$ cat config.mk
export PLATFORM = ihp-sg13g2
export DESIGN_NAME = fwd_scoreboard_ex
export DESIGN_NICKNAME = d
export VERILOG_FILES = /design/src/rtl/fwd_scoreboard_ex.sv
export SDC_FILE = /design/constraint.sdc
export NUM_CORES = 1
export LEC_CHECK = 0
export BUFFER_PORTS_ARGS = -buffer_cell sg13g2_buf_2
export CELL_PAD_IN_SITES_DETAIL_PLACEMENT = 0
export CELL_PAD_IN_SITES_GLOBAL_PLACEMENT = 2
export CORE_UTILIZATION = 35
export CTS_BUF_LIST = sg13g2_buf_4
export DETAILED_ROUTE_END_ITERATION = 10
export HOLD_SLACK_MARGIN = 0.15
export PLACE_DENSITY_LB_ADDON = 0.05
export SETUP_SLACK_MARGIN = 0.3
export SLEW_MARGIN = 20
export SYNTH_ARGS = -nofsm -noshare
export SYNTH_HDL_FRONTEND = slang
export SYNTH_SLANG_ARGS = --single-unit
$ cat constraint.sdc
create_clock -name clk -period 0.85 [get_ports clk]
set_input_delay 0.1275 -clock clk [delete_from_list [all_inputs] [get_ports clk]]
set_output_delay 0.1275 -clock clk [all_outputs]
set_load 0.02 [all_outputs]
$ cat src/rtl/fwd_scoreboard_ex.sv
// ============================================================================
// Module   : fwd_scoreboard_ex
// Brief    : Multi-stage EX forwarding scoreboard with load-use stall detection.
//            Optional perf counters: define FWD_SCOREBOARD_PERF_EN.
// Revision : 1.0 - initial release
// ============================================================================
`default_nettype none

module fwd_scoreboard_ex #(
  parameter  int ADDR_W           = 5,
  parameter  int DEPTH            = 3,
  parameter  int NUM_SRC          = 2,
  parameter  int LOAD_READY_STAGE = 2,
  localparam int SEL_W            = $clog2(DEPTH + 1)
) (
  input  logic                      clk,
  input  logic                      reset,
  input  logic                      advance,
  input  logic                      flush,
  input  logic                      issue_valid,
  input  logic                      issue_wen,
  input  logic [ADDR_W-1:0]         issue_waddr,
  input  logic                      issue_late,
  input  logic [NUM_SRC*ADDR_W-1:0] ex_src_addr,
  output logic [NUM_SRC*SEL_W-1:0]  fwd_sel,
  output logic                      hazard_stall
`ifdef FWD_SCOREBOARD_PERF_EN
  ,
  output logic [31:0]               perf_fwd_cnt,
  output logic [31:0]               perf_stall_cnt
`endif
);

  // Index 0 holds stage 1 (EX/MEM); index DEPTH-1 holds the oldest stage.
  logic [DEPTH-1:0]  r_valid;
  logic [DEPTH-1:0]  r_late;
  logic [ADDR_W-1:0] r_waddr [DEPTH];

  logic [NUM_SRC*SEL_W-1:0] w_fwd_sel;
  logic [NUM_SRC-1:0]       w_stall_req;
  logic                     w_stall;

  always_comb begin
    logic [ADDR_W-1:0] w_src;
    logic [SEL_W-1:0]  w_hit_sel;
    logic              w_hit;
    logic              w_hit_rdy;
    w_fwd_sel   = '0;
    w_stall_req = '0;
    w_src       = '0;
    w_hit_sel   = '0;
    w_hit       = 1'b0;
    w_hit_rdy   = 1'b0;
    for (int i = 0; i < NUM_SRC; i++) begin
      w_src     = ex_src_addr[i*ADDR_W +: ADDR_W];
      w_hit_sel = '0;
      w_hit     = 1'b0;
      w_hit_rdy = 1'b0;
      // Scan oldest to youngest so the youngest match is the one that sticks.
      for (int k = DEPTH; k >= 1; k--) begin
        if (r_valid[k-1] && (r_waddr[k-1] == w_src) && (w_src != '0)) begin
          w_hit     = 1'b1;
          w_hit_sel = SEL_W'(k);
          w_hit_rdy = !r_late[k-1] || (k >= LOAD_READY_STAGE);
        end
      end
      if (w_hit && w_hit_rdy) begin
        w_fwd_sel[i*SEL_W +: SEL_W] = w_hit_sel;
      end
      w_stall_req[i] = w_hit && !w_hit_rdy;
    end
  end

  assign w_stall      = issue_valid && (|w_stall_req);
  assign fwd_sel      = w_fwd_sel;
  assign hazard_stall = w_stall;

  always_ff @(posedge clk or negedge reset) begin
    if (!reset) begin
      r_valid <= '0;
      r_late  <= '0;
      for (int k = 0; k < DEPTH; k++) begin
        r_waddr[k] <= '0;
      end
    end else if (advance) begin
      for (int k = DEPTH - 1; k >= 1; k--) begin
        r_valid[k] <= r_valid[k-1];
        r_late[k]  <= r_late[k-1];
        r_waddr[k] <= r_waddr[k-1];
      end
      // A stalled or flushed EX instruction leaves a bubble behind it.
      r_valid[0] <= issue_valid && issue_wen && !w_stall && !flush;
      r_late[0]  <= issue_late;
      r_waddr[0] <= issue_waddr;
    end
  end

`ifdef FWD_SCOREBOARD_PERF_EN
  logic r_unused_perf;
  logic w_fwd_event;

  assign w_fwd_event   = issue_valid && !w_stall && (|w_fwd_sel);
  assign r_unused_perf = 1'b0;

  always_ff @(posedge clk or negedge reset) begin
    if (!reset) begin
      perf_fwd_cnt   <= '0;
      perf_stall_cnt <= '0;
    end else begin
      if (w_fwd_event && (perf_fwd_cnt != 32'hFFFF_FFFF)) begin
        perf_fwd_cnt <= perf_fwd_cnt + 32'd1;
      end
      if (w_stall && (perf_stall_cnt != 32'hFFFF_FFFF)) begin
        perf_stall_cnt <= perf_stall_cnt + 32'd1;
      end
    end
  end
`endif

endmodule

`default_nettype wire
---- Word-level counts from Yosys, hierarchy flattened ----
Index checks and enable logic that the tools add are counted.
operators by class
  add/sub/neg operators ................... 0
  $mul .................................... 0
  div/mod/pow operators ................... 0
  order comparisons ....................... 0
  equality and inequality tests ........... 6
  shifts and indexed selects .............. 0
  multiplexer cells ....................... 16
  bitwise operators ....................... 0
  reduce and logical (&&, ||, !) cells .... 28
operators by type and width
  kind                 count
  equality test 5 bit  6
  logical AND 1 bit    20
  two-way mux 2 bit    8
  nonzero test 5 bit   2
  two-way mux 1 bit    8
  logical NOT 1 bit    5
  OR reduction 2 bit   1
storage, ports and cells
  flip-flop bits (word level) ............. 19
  bits in latches ......................... 0
  RAM bits ................................ 0
  memory bits (read-only) ................. 0
  bits of input ports ..................... 22
  output and inout bits ................... 5
  word-level logic and storage cells ...... 55
  memories ................................ 0

---- Longest topological paths before layout ----
Gate-level depths: netlist of the first run.
  depth in word-level cells ............... 13
  mapped depth ............................ 5

---- Least setup slack after synthesis of the first run ----
No wires, ideal clock.
  kind .................................... reg2out
  start ................................... register r_waddr[13] in the netlist's numbering
  end ..................................... output hazard_stall
  arrival time ............................ 0.845 ns
  required time ........................... 0.722 ns
  path slack .............................. -0.122 ns
  cell stages (with the launch flop) ...... 6
  buffers on the path ..................... 0
  cells stage by stage .................... dfrbpq_1 > xnor2_1 > nand4_1 > or4_1 > a21oi_2 > and2_1
between the ends
  longest elaborated chain between the ends .. 8
  elaborated cells between the ends (all ways) .. 16
  classes of those cells .................. eq/ne: 2; mux: 4; reduce/logical: 10
RTL lines
  item                              line  text
  start: declaration                37    logic [ADDR_W-1:0] r_waddr [DEPTH];
  start signal: indexed assignment  89    r_waddr[k] <= r_waddr[k-1];
  equality test 5 bit               61    if (r_valid[k-1] && (r_waddr[k-1] == w_src) && (w_src != '0)) begin
  logical AND 1 bit (2 in series)   61
  two-way mux 1 bit                 61
  logical NOT 1 bit                 70    w_stall_req[i] = w_hit && !w_hit_rdy;
  logical AND 1 bit                 70
  OR reduction 2 bit (*)            74    assign w_stall = issue_valid && (|w_stall_req);
  logical AND 1 bit (*)             74
  end: declaration                  26    output logic hazard_stall
Every way passes the cells marked *; elsewhere a longest branch is shown, timed or not.

---- Final worst setup path of the first run ----
  start ................................... register r_waddr[13] in the netlist's numbering
  end ..................................... output fwd_sel[2]
between the ends
  longest elaborated chain between the ends .. 6
  elaborated cells between the ends (all ways) .. 8
  classes of those cells .................. eq/ne: 1; mux: 4; reduce/logical: 3
RTL lines
  item                                 line  text
  equality test 5 bit (*)              61
  logical AND 1 bit (*) (2 in series)  61
  two-way mux 1 bit                    61
  logical AND 1 bit                    67    if (w_hit && w_hit_rdy) begin
  two-way mux 2 bit (*)                67
  end: declaration                     25    output logic [NUM_SRC*SEL_W-1:0] fwd_sel,
Marked as above.

==> out/qor.csv, run 1 <==
metric,value,unit
status,finished with violations,
failing checks,setup timing,
Clock Latency Late Sink,190,ps
syn_nets,123,
simple-gate area share of the yosys netlist,13.6,%
complex-gate fraction of the synthesized area,2.44,%
IO Port Bufs,26,
register area share after synthesis,44.7,%
CTS Sinks,19,
worst slew pin tran,250,ps
uppermost layer routed,Metal4,
Pwr Total,2.31,mW
maximum VDD drop,0.00704,V
Die Wd,112,um
wire length on Metal4,81,um
total core area,5810,um2
# rows,20,
switching share of power,20.3,%
Yosys cell types,18,
Tapcells,0,
final worst slack,-419,ps
clk_skew,6.08,ps
YS warnings,1,
total grt overflow,0,
GRT Util Overall,5.34,%
Place WS,-285,ps
number of global-route vias before repair,1091,
Final min period,1270,ps
layout filler cell count,356,
setup TNS,-2150,ps
multiplexer share of the synthesized area,16.6,%
slew margin rel.,90.0,%
Syn Std Cell Area,2080,um2
nets,200,
initial detailed-routing violation count,51,
diodes inserted,0,
xor and xnor area share after synthesis,20.9,%
drt first pass iters,4,
max-fanout violation count,0,
Comb power frac,18.8,%
pin count of the biggest net entering global routing,9,
max-cap violations,0,
Num CTS Buffers,5,
RSZ-0062 raised after global routing,true,
final setup fails,6,
syn avg cell area,20.6,um2
via count,968,
H-tree levels,2,
chip height,112,um
GPL Wtd Cong,0.503,
CTS tree,done,
Tcrit/Tclk final,149,%
clock input transition at the sequential cells of the worst setup and hold paths,40,ps
Crit Path Category,flop to output pin,
Root Driver,buf_4,
largest family of logic cells by synthesized area,XOR/XNOR gates,
global-route wire length before repair,7110,um
share of cells above drive strength 1,36.3,%
starting density of the core,35.9,%
Reg area,953,um2
Syn Inst Count,101,
synthesis-stage register bit count,19,
clock tree buffer depth,2,
Lkg Pwr,196,nW
Sw Pwr,0.469,mW
Critical Path AT,1140,ps
WL Metal2,2350,um
Vias/cell,5.41,
cell internal pwr,1.84,mW
Worst Setup End Kind,output pin,
final slew viol count,0,
Max Clock Freq,788,MHz
antenna violations before repair,0,
worst hold path type,input port to flop,
final hold vios,0,
area of the die,12600,um2
Metal3 WL post-DR,1960,um
DP Wirelength,3500,um
number of top-level pins,27,
Syn-to-layout area delta,39.2,%
critical-path maximum fanout,3,
Startpoint Class,flop,
worst hold slack,101,ps
Clk pwr share,19.4,%
pwr/cell area,797,nW/um2
Multi-input gate area,1140,um2
Routed Antenna Nets,0,
WL per Instance,24.5,um
Reg power frac,61.9,%
# DRC,0,
worst path required time,720,ps
WL final,4390,um
-- power groups by stage --
stage / Sequential (mW) / Clock, mW / Combinational (mW)
5_1_grt: 1.44 / 0.501 / 0.480
4_1_cts: 1.42 / 0.457 / 0.433
2_1_floorplan: 1.42 / 0 / 0.223
3_5_place_dp: 1.43 / 0 / 0.403
6_report: 1.43 / 0.447 / 0.433
3_3_place_gp: 1.43 / 0 / 0.399
-- registers in the layout, summed over array words and instances (netlist names) --
| signal | count |
|---|---|
| r_late | 1 |
| r_valid | 3 |
| r_waddr | 15 |
-- cell type report --
cell class / instances / share of cell area [%]
multi-input combinational: 76 / 39.4
timing repair buffer: 72 / 23.8
sequential: 19 / 32.9
clock inverter: 3 / 0.563
clock buffer: 5 / 2.50
inverter: 4 / 0.939
-- metal layers --
layer / track usage [%] / up-vias
Metal1: - / 527
Metal2: 13.9 / 427
Metal3: 8.18 / 14
Metal4: 0 / 0
Metal5: 0 / -
-- final timing paths --
| check | startpoint | to | slack, ps | cells past startpoint |
|---|---|---|---|---|
| max | r_waddr[13]$_DFFE_PN0P_ | fwd_sel[2] | -420 | 6 |
| min | issue_late | r_late[0]$_DFFE_PN0P_ | 100 | 3 |
| max reg2reg | r_waddr[13]$_DFFE_PN0P_ | r_valid[0]$_DFFE_PN0P_ | -190 | 7 |
| min reg2reg | r_late[0]$_DFFE_PN0P_ | r_late[0]$_DFFE_PN0P_ | 330 | 2 |
| max in group asynchronous | reset | r_waddr[5]$_DFFE_PN0P_ | 380 | 2 |
| min in group asynchronous | reset | r_waddr[2]$_DFFE_PN0P_ | 150 | 1 |
-- cell families after synthesis --
| logic type | count (synthesis) |
|---|---|
| and+or+nand+nor | 22 |
| AOI/OAI and AO/OA | 5 |
| DFF | 19 |
| muxes | 19 |
| xor gates and xnor gates | 30 |
| buffers and inverters | 6 |
-- cells in the mapped netlist --
cell	instances	area, um2
nand2b_1	1	9.07
buf_1	2	14.5
dfrbpq_1	19	931
nor4_1	2	21.8
xnor2_1	18	261
o21ai_1	4	36.3
nor4_2	4	87.1
and2_1	1	9.07
nor2b_2	2	25.4
nor2b_1	2	18.1
or4_1	2	29.0
nand4_1	7	76.2
mux2_1	19	345
xor2_1	12	174
nand2_1	1	7.26
a21oi_2	1	14.5
inv_2	1	7.26
inv_1	3	16.3
-- cells in the final DEF (no fill, tap or decap), drive strengths merged --
cell | synthesis | routed
buf | 2 | 77
mux2 | 19 | 19
dfrbpq | 19 | 19
xnor2 | 18 | 18
xor2 | 12 | 12
nand4 | 7 | 7
inv | 4 | 7
nor4 | 6 | 6
o21ai | 4 | 4
nor2b | 4 | 4
or4 | 2 | 2
a21oi | 1 | 1
and2 | 1 | 1
nand2b | 1 | 1
nand2 | 1 | 1
-- critical path, cell delays in order (launching register included) --
cell and delay (ps):
dfrbpq_2 210, xnor2_1 100, nand4_1 110, or4_1 220
buf_1 90, mux2_2 150, buf_8 80
-- what timing repair did --
item	in CTS	in global routing
setup buffers	3	2
resized for setup	14	6
endpoints found under the setup margin	8	14
pin swaps	10	3
hold endpoints to repair	10	10
-- metrics by stage --
stage,utilization [%],std cells,cell area [um2]
after CTS,49.5,177,2870
after global routing,49.9,179,2900
final,49.9,179,2900
after floorplan,-,101,2110
after global placement,45.5,166,2640
after detailed placement,45.5,166,2640
Note: power is estimated with default switching activity, not from simulation.
==> run 2: changes to the inputs <==
Settings changed: BUFFER_PORTS_ARGS -buffer_cell sg13g2_buf_2 to -buffer_cell sg13g2_buf_4.
==> out/qor.csv, run 2 (synthesized netlist as in run 1, its figures left out) <==
metric,value,unit
Critical Path AT,1120,ps
WL final,4380,um
Metal4 Use GR,0,%
IO Port Bufs,26,
final worst slack,-399,ps
Clock Latency Late Sink,190,ps
nets,197,
layout filler cell count,335,
Slowest Stage Delay on Critical Path,230,ps
Routed Antenna Nets,0,
layer with the highest usage,Metal2,
number of top-level pins,27,
final slew viol count,0,
DP Wirelength,3660,um
GR Util Metal2,13.8,%
diodes inserted,0,
drt first pass iters,4,
total grt overflow,0,
max reg flops,15,
cell chain of the critical path,xnor2_1 > nand4_1 > or4_1 > a21oi_2 > and2_2 > buf_8,
# DRC,0,
Syn-to-layout area delta,44.2,%
chip height,112,um
"commonest non-fill, non-tap cell in the layout",buf_1,
clock tree buffer depth,2,
CTS tree,done,
"CP delay by family, top",simple AND/OR/NAND/NOR gates,
Max Clock Freq,801,MHz
GRT Util Overall,5.42,%
CTS Sinks,19,
worst path required time,720,ps
H-tree levels,2,
Startpoint Class,flop,
global-route wire length before repair,7160,um
area of the die,12600,um2
Root Driver,buf_4,
RSZ-0062 raised after global routing,true,
slew margin rel.,93.7,%
DP Area,2740,um2
failing checks,setup timing,
final hold vios,0,
Crit Path Category,flop to output pin,
pin count of the biggest net entering global routing,9,
via count,918,
clock input transition at the sequential cells of the worst setup and hold paths,40,ps
Top reg by flops,r_waddr,
Tcrit/Tclk final,147,%
max-fanout violation count,0,
pwr/cell area,774,nW/um2
R2R depth,10,
Worst Path Buf+Inv,1,
final setup fails,6,
top flop regs,"r_waddr x15, r_valid x3, r_late x1",
worst hold path type,input port to flop,
worst slew pin tran,159,ps
hold path depth,3,
GPL Wtd Cong,0.505,
min-delay src,issue_late,
max-cap violations,0,
clk_skew,5.23,ps
final std cells w/o fill,176,
status,finished with violations,
CP max stage cell,or4_1,
maximum VDD drop,0.00415,V
Worst Setup End Kind,output pin,
R2R Setup Slk,-370,ps
number of global-route vias before repair,1059,
Lkg Pwr,197,nW
"commonest non-fill, non-tap cells in the layout","32 x buf_1, 26 x buf_4, 18 x xnor2_1",
setup TNS,-2270,ps
Hold EP,r_late[0]$_DFFE_PN0P_,
share of cells above drive strength 1,38.6,%
WL per Instance,24.9,um
worst r2r src,r_waddr[10]$_DFFE_PN0P_,
Num CTS Buffers,5,
total core area,5810,um2
Vias/cell,5.22,
Placed Instances,161,
Die Wd,112,um
worst r2r dst,r_valid[0]$_DFFE_PN0P_,
Tapcells,0,
critical-path maximum fanout,3,
initial detailed-routing violation count,38,
# rows,20,
Final min period,1250,ps
starting density of the core,35.9,%
Finished Cell Area,3000,um2
antenna violations before repair,0,
grt Metal3 use,8.53,%
Pwr Total,2.33,mW
## run 2: tightest hold or removal path, cell delays in order
cell and delay, ps:
buf_4 60, nand2_1 40, o21ai_1 40
## run 2: cell type report
cell class	count	area [um2]	share of cell area, %
Multi-Input combinational cell	76	1140	38.1
Sequential cell	19	951	31.7
Timing Repair Buffer	69	791	26.3
Clock buffer	5	72.6	2.42
Inverter	4	27.2	0.906
Clock inverter	3	16.3	0.544
## run 2: what timing repair did
| item | 4_1_cts | 5_1_grt |
|---|---|---|
| setup buffers | 6 | 0 |
| endpoints found under the setup margin | 8 | 17 |
| hold endpoints to repair | 10 | 10 |
| gates resized for setup | 9 | 12 |
| pin swaps | 8 | 2 |
## run 2: worst max-delay path by stage
stage                                 start      endpoint  slack, ps  cells past startpoint
global placement             ex_src_addr[1]  hazard_stall       -260                      7
global route        r_waddr[10]$_DFFE_PN0P_  hazard_stall       -510                      6
CTS                 r_waddr[13]$_DFFE_PN0P_  hazard_stall       -430                      6
detailed placement           ex_src_addr[1]  hazard_stall       -270                      7
finish              r_waddr[10]$_DFFE_PN0P_  hazard_stall       -400                      6
floorplan           r_waddr[11]$_DFFE_PN0P_  hazard_stall        -90                      5
## run 2: metrics by stage
step	hold slack, ps	util (%)	setup slack [ps]
6_report	108	51.7	-399
2_1_floorplan	225	-	-92.7
3_5_place_dp	316	47.3	-273
5_1_grt	108	51.7	-509
4_1_cts	110	50.7	-433
3_3_place_gp	305	47.3	-263
## run 2: metal layers
layer   routed length (um)  part of all wire (%)
Metal5                   0                     0
Metal4                  11                  0.25
Metal3                1990                    45
Metal2                2380                    54
## run 2: power breakdown
part / internal [mW] / total, mW / switching, mW
clock: 0.227 / 0.440 / 0.213
combinational: 0.280 / 0.455 / 0.175
sequential: 1.35 / 1.43 / 0.0761
